$ cat src/rtl/memory_arbiter.sv
// memory_arbiter
//   Shares one memory port between the instruction-cache and data-cache
//   refill/write-through ports. Grant is registered and round-robin. The
//   owner keeps the grant while it keeps requesting, but after MAX_BEATS
//   completed beats it yields at a beat boundary if the other master waits.
//
// Parameters
//   MAX_BEATS : beats an owner may complete while the other master waits (>= 1)
//   CNT_BITS  : beat counter width, 2**CNT_BITS > MAX_BEATS
//
// Ports
//   clk, rst                : clock, synchronous active-high reset
//   icache_mem_*            : I-cache read port (level request, ready per beat)
//   dcache_mem_*            : D-cache read/write port (level request, ready per beat)
//   mem_*                   : shared memory port
//   grant_owner             : 00 idle, 01 I-cache, 10 D-cache
module memory_arbiter #(
   parameter int MAX_BEATS = 4,
   parameter int CNT_BITS  = 3
) (
   input  logic        clk,
   input  logic        rst,
   input  logic [31:0] icache_mem_address,
   input  logic        icache_mem_request,
   output logic [31:0] icache_mem_read_data,
   output logic        icache_mem_ready,
   input  logic [31:0] dcache_mem_address,
   input  logic [31:0] dcache_mem_write_data,
   input  logic [3:0]  dcache_mem_byte_enable,
   input  logic        dcache_mem_write_enable,
   input  logic        dcache_mem_request,
   output logic [31:0] dcache_mem_read_data,
   output logic        dcache_mem_ready,
   output logic [31:0] mem_address,
   output logic [31:0] mem_write_data,
   output logic [3:0]  mem_byte_enable,
   output logic        mem_write_enable,
   output logic        mem_request,
   input  logic [31:0] mem_read_data,
   input  logic        mem_ready,
   output logic [1:0]  grant_owner
);

   typedef enum logic [1:0] {
      S_IDLE    = 2'b00,
      S_GRANT_I = 2'b01,
      S_GRANT_D = 2'b10
   } state_t;

   localparam logic [CNT_BITS-1:0] LP_LAST_BEAT = CNT_BITS'(MAX_BEATS - 1);

   state_t              r_state;
   logic                r_last_owner;   // 0 = I-cache, 1 = D-cache
   logic [CNT_BITS-1:0] r_beat_cnt;

   // Beat counter advance, holding at the last permitted beat so a lone
   // owner can stream indefinitely and still yield on its next beat once
   // the other master shows up.
   function automatic logic [CNT_BITS-1:0] f_beat_next(input logic [CNT_BITS-1:0] cnt);
      return (cnt == LP_LAST_BEAT) ? cnt : cnt + CNT_BITS'(1);
   endfunction

   assign grant_owner = r_state;

   // Memory-side mux and ready/read-data return. A ready is only forwarded
   // while the owner still requests, so a stray mem_ready is ignored.
   always_comb begin
      mem_address          = '0;
      mem_write_data       = '0;
      mem_byte_enable      = '0;
      mem_write_enable     = 1'b0;
      mem_request          = 1'b0;
      icache_mem_ready     = 1'b0;
      icache_mem_read_data = '0;
      dcache_mem_ready     = 1'b0;
      dcache_mem_read_data = '0;
      case (r_state)
         S_GRANT_I: begin
            mem_request          = icache_mem_request;
            mem_address          = icache_mem_address;
            mem_byte_enable      = 4'b1111;
            icache_mem_ready     = mem_ready & icache_mem_request;
            icache_mem_read_data = mem_read_data;
         end
         S_GRANT_D: begin
            mem_request          = dcache_mem_request;
            mem_address          = dcache_mem_address;
            mem_write_data       = dcache_mem_write_data;
            mem_byte_enable      = dcache_mem_byte_enable;
            mem_write_enable     = dcache_mem_write_enable;
            dcache_mem_ready     = mem_ready & dcache_mem_request;
            dcache_mem_read_data = mem_read_data;
         end
         default: ;
      endcase
   end

   // Grant FSM. Ownership only changes when the owner drops its request or
   // at a completed beat once the beat budget is used up.
   always_ff @(posedge clk) begin
      if (rst) begin
         r_state      <= S_IDLE;
         r_last_owner <= 1'b0;   // I counts as last owner, so a first tie goes to D
         r_beat_cnt   <= '0;
      end else begin
         case (r_state)
            S_IDLE: begin
               if (icache_mem_request && dcache_mem_request)
                  r_state <= r_last_owner ? S_GRANT_I : S_GRANT_D;
               else if (icache_mem_request)
                  r_state <= S_GRANT_I;
               else if (dcache_mem_request)
                  r_state <= S_GRANT_D;
            end
            S_GRANT_I: begin
               if (!icache_mem_request) begin
                  r_state      <= dcache_mem_request ? S_GRANT_D : S_IDLE;
                  r_last_owner <= 1'b0;
                  r_beat_cnt   <= '0;
               end else if (mem_ready) begin
                  if (r_beat_cnt == LP_LAST_BEAT && dcache_mem_request) begin
                     r_state      <= S_GRANT_D;
                     r_last_owner <= 1'b0;
                     r_beat_cnt   <= '0;
                  end else begin
                     r_beat_cnt <= f_beat_next(r_beat_cnt);
                  end
               end
            end
            S_GRANT_D: begin
               if (!dcache_mem_request) begin
                  r_state      <= icache_mem_request ? S_GRANT_I : S_IDLE;
                  r_last_owner <= 1'b1;
                  r_beat_cnt   <= '0;
               end else if (mem_ready) begin
                  if (r_beat_cnt == LP_LAST_BEAT && icache_mem_request) begin
                     r_state      <= S_GRANT_I;
                     r_last_owner <= 1'b1;
                     r_beat_cnt   <= '0;
                  end else begin
                     r_beat_cnt <= f_beat_next(r_beat_cnt);
                  end
               end
            end
            default: begin
               r_state    <= S_IDLE;
               r_beat_cnt <= '0;
            end
         endcase
      end
   end

endmodule
$ cat config.mk
export PLATFORM = ihp-sg13g2
export DESIGN_NAME = memory_arbiter
export DESIGN_NICKNAME = d
export VERILOG_FILES = /design/src/rtl/memory_arbiter.sv
export SDC_FILE = /design/constraint.sdc
export NUM_CORES = 1
export LEC_CHECK = 0
export BUFFER_PORTS_ARGS = -buffer_cell sg13g2_buf_2
export CORE_MARGIN = 20
export CORE_UTILIZATION = 30
export DETAILED_ROUTE_END_ITERATION = 12
export GPL_TIMING_DRIVEN = 1
export PLACE_DENSITY_LB_ADDON = 0.25
export SETUP_SLACK_MARGIN = 0.02
export SYNTH_ARGS = -nofsm -noshare
export SYNTH_HDL_FRONTEND = slang
export SYNTH_SLANG_ARGS = --single-unit
$ cat constraint.sdc
create_clock -name clk -period 1.2 [get_ports clk]
set_input_delay 0.18 -clock clk [delete_from_list [all_inputs] [get_ports clk]]
set_output_delay 0.18 -clock clk [all_outputs]
set_load 0.02 [all_outputs]
$ cat ihp-sg13g2_excerpts/config.mk
# From ihp-sg13g2/config.mk (excerpt)
# A value set with ?= is a default, which the design's own settings replace.
export DONT_USE_CELLS += \
sg13g2_lgcp_1 \
sg13g2_sighold \
sg13g2_slgcp_1 \
sg13g2_dfrbp_2
export IO_PLACER_V ?= Metal2
export IO_PLACER_H ?= Metal3
export MIN_ROUTING_LAYER    ?= Metal2
export MAX_ROUTING_LAYER    ?= Metal5
$ cat ihp-sg13g2_excerpts/tech.lef
# From ihp-sg13g2/lef/sg13g2_tech.lef (excerpt)
LAYER Metal1
  TYPE ROUTING ;
  DIRECTION HORIZONTAL ;
  PITCH 0.42 ;
  WIDTH 0.16 ;
END Metal1
LAYER Metal2
  TYPE ROUTING ;
  DIRECTION VERTICAL ;
  PITCH 0.48 ;
  WIDTH 0.20 ;
END Metal2
LAYER Metal3
  TYPE ROUTING ;
  DIRECTION HORIZONTAL ;
  PITCH 0.42 ;
  WIDTH 0.20 ;
END Metal3
LAYER Metal4
  TYPE ROUTING ;
  DIRECTION VERTICAL ;
  PITCH 0.48 ;
  WIDTH 0.20 ;
END Metal4
LAYER Metal5
  TYPE ROUTING ;
  DIRECTION HORIZONTAL ;
  PITCH 0.42 ;
  WIDTH 0.20 ;
END Metal5
# From ihp-sg13g2/lef/sg13g2_stdcell.lef (excerpt)
SITE CoreSite
  CLASS CORE ;
  SIZE 0.48 BY 3.78 ;
END CoreSite
$ cat ihp-sg13g2_excerpts/setRC.tcl
# From ihp-sg13g2/setRC.tcl (excerpt)
# Resistance in kohm and capacitance in pF, per um of wire. Final timing uses extracted values instead.
set_layer_rc -layer Metal2 -resistance 2.53519E-03 -capacitance 1.69121E-04
set_layer_rc -layer Metal3 -resistance 1.54329E-03 -capacitance 1.82832E-04
set_layer_rc -layer Metal4 -resistance 6.31424E-04 -capacitance 1.66454E-04
set_layer_rc -layer Metal5 -resistance 6.84051E-04 -capacitance 8.57431E-05
set_wire_rc -signal -resistance 2.07259E-03 -capacitance 1.73072E-04
set_wire_rc -clock -resistance 2.48603E-03 -capacitance 1.44812E-04
$ cat ihp-sg13g2_excerpts/cells.lib
/* Parts of the Liberty data used for synthesis and timing (excerpt, values as in the source).
   Cells: for some kinds of gate, the type with the most total area after synthesis (run 1). It also
   covers part of the worst setup path after synthesis (run 1). Some of that path's arcs have their
   delay table, with only the index points near the path's slews and loads. Of an arc's conditions,
   only those that set its delay on the path are kept. Further tables are examples, with their first
   few index points only. Other cells, attributes and tables are omitted. */
/* ihp-sg13g2/lib/sg13g2_stdcell_typ_1p20V_25C.lib */
library (sg13g2_stdcell_typ_1p20V_25C) {
  delay_model : table_lookup;
  capacitive_load_unit (1,pf);
  leakage_power_unit : "1pW";
  time_unit : "1ns";
  voltage_unit : "1V";
  input_threshold_pct_fall : 50;
  input_threshold_pct_rise : 50;
  nom_temperature : 25;
  nom_voltage : 1.2;
  output_threshold_pct_fall : 50;
  output_threshold_pct_rise : 50;
  slew_lower_threshold_pct_fall : 20;
  slew_lower_threshold_pct_rise : 20;
  slew_upper_threshold_pct_fall : 80;
  slew_upper_threshold_pct_rise : 80;
  operating_conditions (sg13g2_stdcell_typ_1p20V_25C) {
    process : 1;
    temperature : 25;
    voltage : 1.2;
  }
  power_lut_template (POWER_7x7ds1) {
    variable_1 : input_transition_time;
    variable_2 : total_output_net_capacitance;
  }
  lu_table_template (TIMING_DELAY_7x7ds1) {
    variable_1 : input_net_transition;
    variable_2 : total_output_net_capacitance;
  }
  cell (sg13g2_a22oi_1) {
    area : 10.8486;
    cell_leakage_power : 138.865;
    pin (Y) {
      direction : "output";
      function : "!((A1*A2)+(B1*B2))";
      timing () {
        related_pin : "A2";
        timing_sense : negative_unate;
        timing_type : combinational;
        when : "(A1 * B1)";
        cell_fall (TIMING_DELAY_7x7ds1) {
          index_1 ("0.0186, 0.0966");
          index_2 ("0.001, 0.0234, 0.039");
          values ( \
            "0.0483823, 0.143352, 0.207556", \
            "0.0785711, 0.180684, 0.24529" \
          );
        }
      }
      internal_power () {
        related_pin : "B2";
        rise_power (POWER_7x7ds1) {
          index_1 ("0.0186, 0.0966, 0.174");
          index_2 ("0.001, 0.0234");
          values ( \
            "0.00281697, 0.00308297", \
            "0.0025287, 0.00283682", \
            "0.00258575, 0.00281569" \
          );
        }
      }
    }
    pin (A1) {
      direction : "input";
      capacitance : 0.00310361;
    }
    pin (A2) {
      direction : "input";
      capacitance : 0.00309569;
    }
    pin (B1) {
      direction : "input";
      capacitance : 0.00303787;
    }
    pin (B2) {
      direction : "input";
      capacitance : 0.00301539;
    }
  }
  cell (sg13g2_and2_1) {
    area : 9.072;
    cell_leakage_power : 137.61;
    pin (X) {
      direction : "output";
      function : "(A*B)";
      internal_power () {
        related_pin : "B";
        rise_power (POWER_7x7ds1) {
          index_1 ("0.0186, 0.0966");
          index_2 ("0.001, 0.0234, 0.039");
          values ( \
            "0.00794628, 0.00835555, 0.00835794", \
            "0.00769558, 0.00806195, 0.00815991" \
          );
        }
      }
    }
    pin (A) {
      direction : "input";
      capacitance : 0.00254256;
    }
    pin (B) {
      direction : "input";
      capacitance : 0.00253612;
    }
  }
  cell (sg13g2_buf_2) {
    area : 9.072;
    pin (X) {
      direction : "output";
      function : "A";
      timing () {
        related_pin : "A";
        timing_sense : positive_unate;
        timing_type : combinational;
        cell_rise (TIMING_DELAY_7x7ds1) {
          index_1 ("0.0186, 0.0966");
          index_2 ("0.001, 0.0468, 0.078");
          values ( \
            "0.0560683, 0.126202, 0.169967", \
            "0.0935084, 0.164723, 0.20844" \
          );
        }
      }
    }
    pin (A) {
      direction : "input";
      capacitance : 0.00261926;
    }
  }
  cell (sg13g2_dfrbpq_1) {
    area : 48.9888;
    cell_leakage_power : 510.516;
    pin (Q) {
      direction : "output";
      function : "IQ";
      timing () {
        related_pin : "CLK";
        timing_sense : non_unate;
        timing_type : rising_edge;
        cell_rise (TIMING_DELAY_7x7ds1) {
          index_1 ("0.0186, 0.0966");
          index_2 ("0.0234, 0.039, 0.0648");
          values ( \
            "0.221556, 0.264872, 0.336742", \
            "0.259702, 0.303134, 0.374646" \
          );
        }
      }
    }
    pin (CLK) {
      direction : "input";
      capacitance : 0.00276968;
    }
    pin (D) {
      direction : "input";
      capacitance : 0.00141962;
    }
    pin (RESET_B) {
      direction : "input";
      capacitance : 0.00508666;
    }
    ff (IQ,IQN) {
      clear : "RESET_B'";
      clocked_on : "CLK";
      next_state : "D";
    }
  }
  cell (sg13g2_inv_1) {
    area : 5.4432;
    pin (Y) {
      direction : "output";
      function : "!(A)";
      timing () {
        related_pin : "A";
        timing_sense : negative_unate;
        timing_type : combinational;
        cell_rise (TIMING_DELAY_7x7ds1) {
          index_1 ("0.0186, 0.0966");
          index_2 ("0.001, 0.0234");
          values ( \
            "0.0205647, 0.0848969", \
            "0.0398334, 0.127379" \
          );
        }
      }
    }
    pin (A) {
      direction : "input";
      capacitance : 0.00286745;
    }
  }
  cell (sg13g2_nor2b_2) {
    area : 12.7008;
    pin (Y) {
      direction : "output";
      function : "!(A+!B_N)";
      timing () {
        related_pin : "B_N";
        timing_sense : positive_unate;
        timing_type : combinational;
        cell_rise (TIMING_DELAY_7x7ds1) {
          index_1 ("0.0966, 0.174, 0.3294, 0.6408");
          index_2 ("0.001, 0.0468");
          values ( \
            "0.116584, 0.252127", \
            "0.14183, 0.278166", \
            "0.178896, 0.316831", \
            "0.230183, 0.372619" \
          );
        }
      }
    }
    pin (A) {
      direction : "input";
      capacitance : 0.00567165;
    }
    pin (B_N) {
      direction : "input";
      capacitance : 0.00268047;
    }
  }
}
After elaboration in Yosys (flattened, before gate mapping)
Cells that the tools add are included.
{ "word_totals": {"reg_bits": 6, "in_bits": 138} }
{ "op_classes": {"add_sub_neg": 1, "n_eq_ne": 8, "mux": 37, "n_bitwise": 3, "reduce_logical": 8} }
{ "op_table": {"columns": ["cell", "count"], "rows": [
  ["$mux 32", 3],
  ["$pmux 32 s2", 1],
  ["$mux 2", 11],
  ["$mux 3", 7],
  ["$ne 3x3->1 const B", 4],
  ["$mux 1", 10],
  ["$reduce_and 5->1", 2],
  ["$pmux 3 s3", 1],
  ["$pmux 4 s2", 1],
  ["$pmux 2 s3", 1],
  ["$ne 4x4->1 const B", 1],
  ["$pmux 1 s2", 2],
  ["$add 3x1->3 const B", 1],
  ["$eq 3x2->1 const B", 1],
  ["$logic_and 1x1->1", 3],
  ["$reduce_and 3->1", 1],
  ["$and 1x1->1", 2],
  ["$eq 2x1->1 const B", 1],
  ["$eq 2x2->1 const B", 1],
  ["$logic_not 2->1", 1],
  ["$reduce_bool 2->1", 1],
  ["$not 1->1", 1]
]} }

Longest topological paths before layout
Gate-level depths: netlist (run 1).
{ "logic_depth": {"ltp_word": 6, "mapped_depth": 6, "ltp_nobuf": 5} }

Worst setup path before layout (run 1)
OpenSTA, ideal clock, no wires.
{ "synth_path": {"kind": "reg-to-output", "from": "reg r_state[1], in the netlist grant_owner[1]", "to": "out mem_address[21]", "t_arrival_ns": 0.854, "required_ns": 1.020, "path_slack_ns": 0.166, "stages_incl_launch_ff": 6, "cell_sequence": "dfrbpq_1 nor2b_2 buf_2 buf_2 a22oi_1 inv_1"} }
{ "synth_via": {"elab_chain_cells": 2} }
{ "synth_rtl": {"columns": ["item", "line", "text"], "rows": [
  ["start: declaration", "52", "state_t r_state;"],
  ["start signal: assignment", "109", "r_state <= r_last_owner ? S_GRANT_I : S_GRANT_D;"],
  ["start signal: assignment", "117", "r_state <= dcache_mem_request ? S_GRANT_D : S_IDLE;"],
  ["start signal: assignment", "132", "r_state <= icache_mem_request ? S_GRANT_I : S_IDLE;"],
  ["$eq 2x2->1 / $eq 2x1->1 (equally long branches)", "77", "case (r_state)"],
  ["$pmux 32 s2 *", "77", null],
  ["end: declaration", "34", "output logic [31:0] mem_address,"]
]} }
Every way passes the cells marked *; elsewhere a longest branch is shown, timed or not.

Final worst setup path (run 1)
{ "layout_path": {"from": "reg r_state[1], in the netlist grant_owner[1]", "to": "out mem_address[31]"} }
The elaborated chain is that of the path after synthesis.

The excerpt's cells in the synthesized netlist (run 1)
{ "synth_cell_usage": {"columns": ["lib_cell", "count", "total_area_um2"], "rows": [
  ["and2_1", 100, 907.2],
  ["a22oi_1", 34, 368.9],
  ["dfrbpq_1", 6, 293.9],
  ["inv_1", 38, 206.8],
  ["buf_2", 14, 127.0],
  ["nor2b_2", 1, 12.7],
  ["types not in the excerpt (20)", 46, 489.9],
  ["total", 239, 2406.4]
]} }

Slew, load and delay along the worst setup path after synthesis (run 1)
OpenSTA, ideal clock, no wires.
{ "synth_path_start": {"kind": "reg-to-output", "launch_clk_at_ns": 0.0000} }
{ "synth_arcs": {"columns": ["lib_cell", "arc", "edge_in_out", "in_slew_ns", "output_load_pF", "cell_delay_ns"], "rows": [
  ["dfrbpq_1", "CLK -> Q", "rise -> rise", 0.0000, 0.0458, 0.2746],
  ["nor2b_2", "B_N -> Y", "rise -> rise", 0.1927, 0.0072, 0.1649],
  ["buf_2", "A -> X", "rise -> rise", 0.0649, 0.0276, 0.1194],
  ["buf_2", "A -> X", "rise -> rise", 0.0678, 0.0315, 0.1268],
  ["a22oi_1", "A2 -> Y", "rise -> fall", 0.0752, 0.0028, 0.0784],
  ["inv_1", "A -> Y", "fall -> rise", 0.0489, 0.0200, 0.0903]
]} }
{ "synth_capture": {"t_arrival_ns": 0.8544, "required_ns": 1.0200, "path_slack_ns": 0.1656} }

==> results of run 1 <==
-- synthesized netlist by cell type --
library cell | count | area share [%]
a21o_1 | 5 | 2.6
a21oi_1 | 3 | 1.1
a21oi_2 | 3 | 1.8
a22oi_1 | 34 | 15
and2_1 | 100 | 38
and3_1 | 1 | 0.53
buf_1 | 4 | 1.2
buf_2 | 14 | 5.3
buf_8 | 1 | 0.98
dfrbpq_1 | 6 | 12
inv_1 | 38 | 8.6
inv_2 | 1 | 0.30
mux2_1 | 1 | 0.75
mux2_2 | 2 | 1.7
nand2_1 | 7 | 2.1
nand2b_1 | 3 | 1.1
nand3_1 | 1 | 0.38
nand3b_1 | 1 | 0.53
nor2_1 | 2 | 0.60
nor2b_1 | 2 | 0.75
nor2b_2 | 1 | 0.53
nor3_1 | 1 | 0.38
nor3_2 | 1 | 0.68
o21ai_1 | 5 | 1.9
or3_2 | 1 | 0.60
tiehi | 1 | 0.30
-- what timing repair did --
action | in CTS | in global routing
gates resized for setup | 32 | 21
endpoints found under the setup margin | 129 | 82
hold endpoints to repair | 0 | 0
pin swaps | 0 | 1
setup buffers | 4 | 3
-- flip-flops by register name, indices dropped and copies added, names as in the netlist --
register / count
r_last_owner: 1
r_beat_cnt: 3
grant_owner: 2
-- cells by family (layout without fill, tap and decap cells) --
| logic type | Yosys count | count (layout) | synth area share, % |
|---|---|---|---|
| and+or+nand+nor | 121 | 121 | 45.9 |
| buffers and inverters | 58 | 360 | 16.4 |
| AOI/OAI and AO/OA | 50 | 50 | 22.8 |
| DFF | 6 | 6 | 12.2 |
| muxes | 3 | 3 | 2.41 |
| other | 1 | 6 | 0.302 |
-- layer usage --
metal / vias to the layer above / share of wire, %
Metal1: 1375 / -
Metal2: 1285 / 54
Metal3: 87 / 42
Metal4: 0 / 3.4
Metal5: - / 0
-- worst paths after layout --
check                     to  slack, ns  cells after the start            from
min             r_last_owner       0.19                      2             rst
max          mem_address[31]       0.06                      7  grant_owner[1]
max reg2reg     r_last_owner       0.09                      7  grant_owner[1]
min reg2reg    r_beat_cnt[2]       0.33                      2   r_beat_cnt[2]
-- area by class of cell --
class / count / area, sq um / share of cell area (%)
Timing Repair Buffer: 318 / 3070 / 57.0
Tie cell: 6 / 43.5 / 0.807
Inverter: 39 / 218 / 4.03
Clock buffer: 3 / 43.5 / 0.807
Multi-Input combinational cell: 174 / 1720 / 31.9
Sequential cell: 6 / 298 / 5.51
-- power by group --
part | total, mW | switching, mW | internal (mW)
combinational | 1.19 | 0.617 | 0.568
clock | 0.144 | 0.0524 | 0.0911
sequential | 0.298 | 0.00842 | 0.290
-- cell usage in the layout (no fill, tap or decap) --
| master | n |
|---|---|
| buf_2 | 280 |
| and2_1 | 100 |
| inv_1 | 38 |
| a22oi_1 | 34 |
| buf_4 | 16 |
| buf_1 | 15 |
| buf_8 | 10 |
| nand2_1 | 6 |
| tiehi | 6 |
| a21o_1 | 5 |
| o21ai_1 | 5 |
| dfrbpq_1 | 4 |
| nand2b_1 | 3 |
| a21oi_2 | 3 |
| a21oi_1 | 3 |
| mux2_2 | 2 |
| nor2b_1 | 2 |
| dfrbpq_2 | 2 |
| nor2b_2 | 1 |
| inv_4 | 1 |
| nor2_2 | 1 |
| nand2_2 | 1 |
| and3_1 | 1 |
| nor3_2 | 1 |
| nand3b_1 | 1 |
| nor3_1 | 1 |
| or3_2 | 1 |
| nand3_1 | 1 |
| mux2_1 | 1 |
| nor2_1 | 1 |
==> results_dict.tcl, run 1 <==
set metrics [dict create \
    outcome "finished clean" \
    dp.cells 536 \
    power_leakage_nw 176 \
    timing.final.ws_setup_ns 0.0569 \
    drc 0 \
    port_buffers 275 \
    synth_cell_types 26 \
    cp-start-kind "flop" \
    setup_violations 0 \
    crit_buf_inv 5 \
    cp_slowest_stage_delay_ns 0.19 \
    endpoint_kind "output pin" \
    clockBufferDepth 2 \
    syn2layout_area_growth_pct 124 \
    period_needed_ns 1.14 \
    synth_seq_cells 6 \
    maxSlewHeadroom_pct 91.1 \
    final_cell_area_sq_um 5400 \
    ys_seq_area_share_pct 12.2 \
    dr.pass1.iters 4 \
    postPlaceCellArea_sq_um 5020 \
    num_io_pins 276 \
    dieHeight_um 130 \
    rows 22 \
    wl_um 16800 \
    nets 686 \
    first_iter_violations 135 \
    grt_max_degree 9 \
    drv_fanout 0 \
    die_w_um 130 \
    cts-hold-fix-buffers 0 \
    antenna_cells 0 \
    cts.reportedPaths.clkPinSlew_ns 0.03 \
    place_ws_ns 0.0299 \
    yosysWarnings 1 \
    use_metal4_pct 0.749 \
    synth.cell_area_sq_um 2410 \
    via_count 2747 \
    clock_latency_ns 0.16 \
    final_util_pct 72.7 \
    fmax_ghz 0.875 \
    critPathTopFamily "buffers and inverters" \
    power_mw 1.63 \
    crit_required_ns 1.02 \
    gp_congestion 0.597 \
    syn_avg_cell_area_sq_um 10.1 \
    metal2_length_um 9120 \
    track_usage_pct 12.4 \
    slew_viol_final 0 \
    ir_drop_mv 2.72 \
    grt_busiest_layer "Metal2" \
    critPathKind "reg2out" \
    crit_slowest_cell "dfrbpq_2" \
    worstPathCellList "nor2b_2 > buf_8 > buf_8 > buf_4 > a22oi_1 > inv_1 > buf_2" \
    finClkSkew_ns 0.00247 \
    start_util_pct 32.4 \
    worst_pin_slew_ns 0.223 \
    cts_tree "built" \
    wl_metal3_um 7140 \
    fin_crit_sh_pct 95.3 \
    drive_gt1_share_pct 58.4 \
    coreArea_sq_um 7420 \
    ant_nets 0 \
    powerDensity_nw_per_um2 302 \
    nFillCells 400 \
    hold_ws_ns 0.187 \
    antenna_found_initial 0 \
    cts.htree.levels 1 \
    root_buffer "buf_4" \
    crit_top_cell "buf_8" \
    cts_made_buffers 3 \
    drv_cap 0 \
    viasPerCell 5.03 \
    wire_per_inst_um 30.8 \
    rsz0062_at_grt "true" \
    die_area_sq_um 16800 \
    hold_viol_final 0 \
    grt_pass1_vias 2450 \
    cts.sinks 6 \
    crit_path_max_fanout 8 \
    grt.overflow.total 0 \
    grt_pass1_wl_um 21500 \
    wl_metal4_um 576 \
    dp_hpwl_um 15200 \
    crit_arrival_ns 0.96 \
    synthCells 239 \
    metal2_usage_pct 33.4 \
    hp-class "in2reg" \
    gr-usage-metal3_pct 17.5 \
    n_tap_cell 0 \
    fin_setup_tns_ns 0 \
    stdcell_count 546 \
]
Power figures use the tool's default switching activity.
==> run 2, diff against run 1 <==
==> constraint.sdc (replaced) <==
create_clock -name clk -period 1.3 [get_ports clk]
set_input_delay 0.195 -clock clk [delete_from_list [all_inputs] [get_ports clk]]
set_output_delay 0.195 -clock clk [all_outputs]
set_load 0.02 [all_outputs]
==> run 2 against run 1 <==
Register-to-register slack better by 0.04 ns. Setup slack better by 0.035 ns. Critical endpoint is now icache_mem_read_data[12]. Total power down 11%. Via count down 0.98%. Final area down 3.2%. Count of clock-buffer cells in the layout unchanged. Die area unchanged.
==> results_dict.tcl, run 2 (synthesis results as in run 1) <==
set metrics [dict create \
    drv_cap 0 \
    cp-start-kind "flop" \
    n_tap_cell 0 \
    cts_tree "built" \
    combPwrFrac_pct 72.1 \
    cts.sinks 6 \
    cts.reportedPaths.clkPinSlew_ns 0.03 \
    slew_viol_final 0 \
    timing.final.ws_setup_ns 0.0917 \
    coreArea_sq_um 7420 \
    fin_crit_sh_pct 92.9 \
    switchingPower_mw 0.604 \
    port_buffers 275 \
    powerDensity_nw_per_um2 276 \
    cts-hold-fix-buffers 0 \
    gp_congestion 0.613 \
    clock_latency_ns 0.15 \
    hold_viol_final 0 \
    mostFrequentLayoutCell "buf_2" \
    via_count 2720 \
    syn2layout_area_growth_pct 117 \
    worst_pin_slew_ns 0.205 \
    first_iter_violations 192 \
    track_usage_pct 12.2 \
    wire_per_inst_um 30.4 \
    grt_pass1_wl_um 21400 \
    dieHeight_um 130 \
    crit_top_cell "buf_4" \
    nFillCells 401 \
    intPower_mw 0.835 \
    antenna_cells 0 \
    viasPerCell 5.07 \
    fin_setup_tns_ns 0 \
    worstPathCellList "inv_4 > nor2_2 > buf_8 > buf_4 > buf_4 > and2_1 > buf_2" \
    dr.pass1.iters 4 \
    p_clk_share_pct 8.7 \
    place_ws_ns 0.0818 \
    num_io_pins 276 \
    sw_frac_of_total_pct 42.0 \
    dp_hpwl_um 14900 \
    antenna_found_initial 0 \
    clockBufferDepth 2 \
    start_util_pct 32.4 \
    maxSlewHeadroom_pct 91.8 \
    ant_nets 0 \
    cts_made_buffers 3 \
    ir_drop_mv 4.32 \
    rsz0062_at_grt "false" \
    critPathKind "reg2out" \
    die_w_um 130 \
    final_cell_mix "285 x buf_2, 100 x and2_1, 38 x inv_1" \
    hp-class "in2reg" \
    endpoint_kind "output pin" \
    fmax_ghz 0.828 \
    cp_slowest_stage_delay_ns 0.22 \
    crit_path_max_fanout 8 \
    die_area_sq_um 16800 \
    power_leakage_nw 184 \
    wl_um 16300 \
    top_register "r_beat_cnt" \
    drive_gt1_share_pct 57.9 \
    period_needed_ns 1.21 \
    grt.overflow.total 0 \
    nets 677 \
    grt_max_degree 9 \
    outcome "finished clean" \
    drv_fanout 0 \
    grt_pass1_vias 2485 \
    drc 0 \
    root_buffer "buf_4" \
    postPlaceCellArea_sq_um 5030 \
    setup_violations 0 \
    finClkSkew_ns 0.000924 \
    crit_required_ns 1.11 \
    cts.htree.levels 1 \
    rows 22 \
    p_seq_share_pct 19.2 \
    final_cell_area_sq_um 5220 \
    crit_slowest_cell "dfrbpq_2" \
    largest_reg_flops 3 \
    crit_arrival_ns 1.01 \
]
run 2: per-stage QoR:
stage	std cells	hold WS, ns	util (%)	power, mW
3_3_place_gp	531	0.309	67.8	1.25
3_5_place_dp	531	0.321	67.8	1.26
6_report	537	0.199	70.3	1.44
5_1_grt	537	0.204	70.3	1.52
2_1_floorplan	244	0.245	-	0.777
4_1_cts	534	0.195	68.9	1.41
run 2: final timing paths:
path                                     start                  endpoint  slack, ns  cells past startpoint
worst max register to register  grant_owner[1]            grant_owner[0]       0.13                      7
worst min register to register   r_beat_cnt[2]             r_beat_cnt[2]       0.33                      2
worst max-delay path            grant_owner[0]  icache_mem_read_data[12]       0.09                      7
worst min-delay path                       rst              r_last_owner       0.20                      2
run 2: worst max-delay path: cells and delay by family (launching register included):
kind | cells | cell delay (ns)
buffers and inverters | 5 | 0.45
flip-flops | 1 | 0.22
AND/OR/NAND/NOR | 2 | 0.18
run 2: metal layers:
| metal | global-route usage (%) | routed length, um | part of all wire, % |
|---|---|---|---|
| Metal2 | 32.9 | 8700 | 53 |
| Metal4 | 0.259 | 625 | 3.8 |
| Metal3 | 17.5 | 6990 | 43 |
| Metal5 | 0 | 0 | 0 |
run 2: power by group through the flow:
stage / registers [mW] / logic (mW) / clock network [mW]
detailed placement: 0.278 / 0.985 / 0
global placement: 0.277 / 0.970 / 0
finish: 0.276 / 1.04 / 0.125
CTS: 0.277 / 1.00 / 0.127
floorplan: 0.280 / 0.497 / 0
global route: 0.277 / 1.10 / 0.134
run 2: what timing repair did:
| item | 4_1_cts | 5_1_grt |
|---|---|---|
| setup endpoints to repair | 97 | 94 |
| setup buffers | 0 | 3 |
| gates resized for setup | 12 | 15 |
run 2: layout make-up:
cell class,instances,area [sq um],share of cell area (%)
clock buffers,3,43.5,0.834
inverters,39,218,4.17
flip-flops and latches,6,298,5.70
tie cells,6,43.5,0.834
repair buffers,309,2900,55.6
multi-input cells,174,1720,32.9
==> run 3, diff against run 2 <==
--- a/config.mk
+++ b/config.mk
@@ -7,7 +7,7 @@
 export LEC_CHECK = 0
 export BUFFER_PORTS_ARGS = -buffer_cell sg13g2_buf_2
 export CORE_MARGIN = 20
-export CORE_UTILIZATION = 30
+export CORE_UTILIZATION = 27
 export DETAILED_ROUTE_END_ITERATION = 12
 export GPL_TIMING_DRIVEN = 1
 export PLACE_DENSITY_LB_ADDON = 0.25
==> constraint.sdc (replaced) <==
create_clock -name clk -period 1 [get_ports clk]
set_input_delay 0.15 -clock clk [delete_from_list [all_inputs] [get_ports clk]]
set_output_delay 0.15 -clock clk [all_outputs]
set_load 0.02 [all_outputs]
==> run 3 against run 2 <==
The run now ends with negative setup slack unresolved. Wire length grew 61%. Global-route usage up 3.2 points. Final area increased by 53%. Via count rose by 34%. Setup slack got worse by 0.36 ns. Clock skew grew 0.00054 ns. Sequential share of layout area shrank 2.0 points. Sequential power up 31%. Hold slack lost 0.020 ns. Register-to-register slack worse by 0.34 ns. Largest power group unchanged.
==> results_dict.tcl, run 3 (synthesis results as in run 1) <==
set metrics [dict create \
    outcome "complete, but fails checks" \
    violations "negative setup slack" \
    clock_latency_ns 0.16 \
    min_from "rst" \
    track_usage_pct 15.3 \
    port_buffers 275 \
    rr_endpoint "grant_owner[0]" \
    first_iter_violations 478 \
    worstHoldPathCells 2 \
    powerDensity_nw_per_um2 379 \
    root_buffer "buf_4" \
    die_w_um 134 \
    hold_viol_final 0 \
    final_util_pct 93.8 \
    wl_metal4_um 3130 \
    fmax_ghz 0.788 \
    nets 703 \
    slew_viol_final 0 \
    critPathKind "reg2out" \
    clockBufferDepth 2 \
    worst_pin_slew_ns 0.253 \
    dr.pass1.iters 4 \
    endpoint_kind "output pin" \
    cp-start-kind "flop" \
    grt_pass1_wl_um 28700 \
    start_util_pct 28.2 \
    timing.final.ws_setup_ns -0.269 \
    grt_pass1_vias 3003 \
    cts.reportedPaths.clkPinSlew_ns 0.04 \
    wire_per_inst_um 46.6 \
    drv_cap 0 \
    hp-class "in2reg" \
    cts.sinks 6 \
    top_register "r_beat_cnt" \
    n_tap_cell 0 \
    place_ws_ns -0.0528 \
    rows 24 \
    fin_crit_sh_pct 127 \
    wl_metal3_um 11000 \
    die_area_sq_um 18100 \
    ff2ff_path_depth 7 \
    largest_reg_flops 3 \
    crit_arrival_ns 1.12 \
    cts_made_buffers 3 \
    cts.htree.levels 1 \
    mostFrequentLayoutCell "buf_2" \
    setup_violations 142 \
    final_cell_mix "155 x buf_2, 150 x buf_8, 67 x and2_1" \
    dieHeight_um 134 \
    syn2layout_area_growth_pct 232 \
    grt_max_degree 9 \
    metal2_length_um 12100 \
    hold-path-endpoint "grant_owner[1]" \
    ant_nets 0 \
    dp_hpwl_um 14400 \
    period_needed_ns 1.27 \
    num_io_pins 276 \
    maxSlewHeadroom_pct 89.9 \
    antenna_found_initial 0 \
    wl_um 26300 \
    ff2ff_setup_slack_ns -0.21 \
    grt.overflow.total 0 \
    ir_drop_mv 6.80 \
    coreArea_sq_um 8530 \
    cts_tree "built" \
    gp_congestion 0.637 \
    viasPerCell 6.49 \
    drc 0 \
    drive_gt1_share_pct 67.0 \
    crit_path_max_fanout 8 \
    finClkSkew_ns 0.00146 \
    drv_fanout 0 \
    antenna_cells 0 \
    hold_ws_ns 0.179 \
    rsz0062_at_grt "true" \
    reg2reg_from "grant_owner[1]" \
    via_count 3658 \
    crit_required_ns 0.85 \
    power_leakage_nw 211 \
]
## run 3: worst max-delay path by stage
| stage | slack [ns] | cells after the start | from | endpoint |
|---|---|---|---|---|
| 6_report | -0.27 | 7 | grant_owner[0] | icache_mem_read_data[26] |
| 3_5_place_dp | -0.05 | 5 | grant_owner[1] | dcache_mem_read_data[8] |
| 5_1_grt | -0.29 | 7 | grant_owner[0] | icache_mem_read_data[1] |
| 4_1_cts | -0.1 | 6 | grant_owner[1] | dcache_mem_read_data[15] |
| 2_1_floorplan | 0.05 | 5 | grant_owner[1] | r_last_owner |
| 3_3_place_gp | 0.002 | 5 | grant_owner[1] | mem_write_data[11] |
## run 3: power breakdown
| group | switching [mW] | internal [mW] | total (mW) |
|---|---|---|---|
| sequential | 0.0133 | 0.347 | 0.361 |
| combinational | 1.06 | 1.42 | 2.48 |
| clock | 0.0712 | 0.121 | 0.192 |
## run 3: repair_timing
action                                  4_1_cts  5_1_grt
setup buffers                                 8        8
hold buffers                                  0        0
endpoints found under the setup margin      136      142
pin swaps                                   112       22
gates resized for setup                     174       75
## run 3: worst max-delay path: stages, from the launching register on
cell	delay [ns]
dfrbpq_2	0.24
inv_4	0.05
nor2_2	0.14
buf_2	0.12
buf_8	0.09
buf_8	0.09
and2_1	0.12
buf_8	0.10
## run 3: layout make-up
class / count / area, sq um
Clock buffer: 4 / 50.8
Sequential cell: 6 / 298
Tie cell: 6 / 43.5
Multi-Input combinational cell: 174 / 1800
Timing Repair Buffer: 335 / 5580
Inverter: 39 / 236
Fill cell: 135 / 530
## run 3: stage by stage
step           cells  setup TNS [ns]  total power, mW  instance area (sq um)
2_1_floorplan    244               0             1.01                   2450
3_3_place_gp     545               0             1.67                   5190
3_5_place_dp     545           -1.23             1.68                   5190
4_1_cts          556           -9.81             2.57                   7400
5_1_grt          564          -26.69             3.09                   8010
6_report         564          -23.43             3.03                   8010
## run 3: per-layer routing
| metal | track usage, % | share of wire (%) |
|---|---|---|
| Metal5 | 0 | 0 |
| Metal4 | 0.876 | 12 |
| Metal3 | 22.9 | 42 |
| Metal2 | 39.8 | 46 |
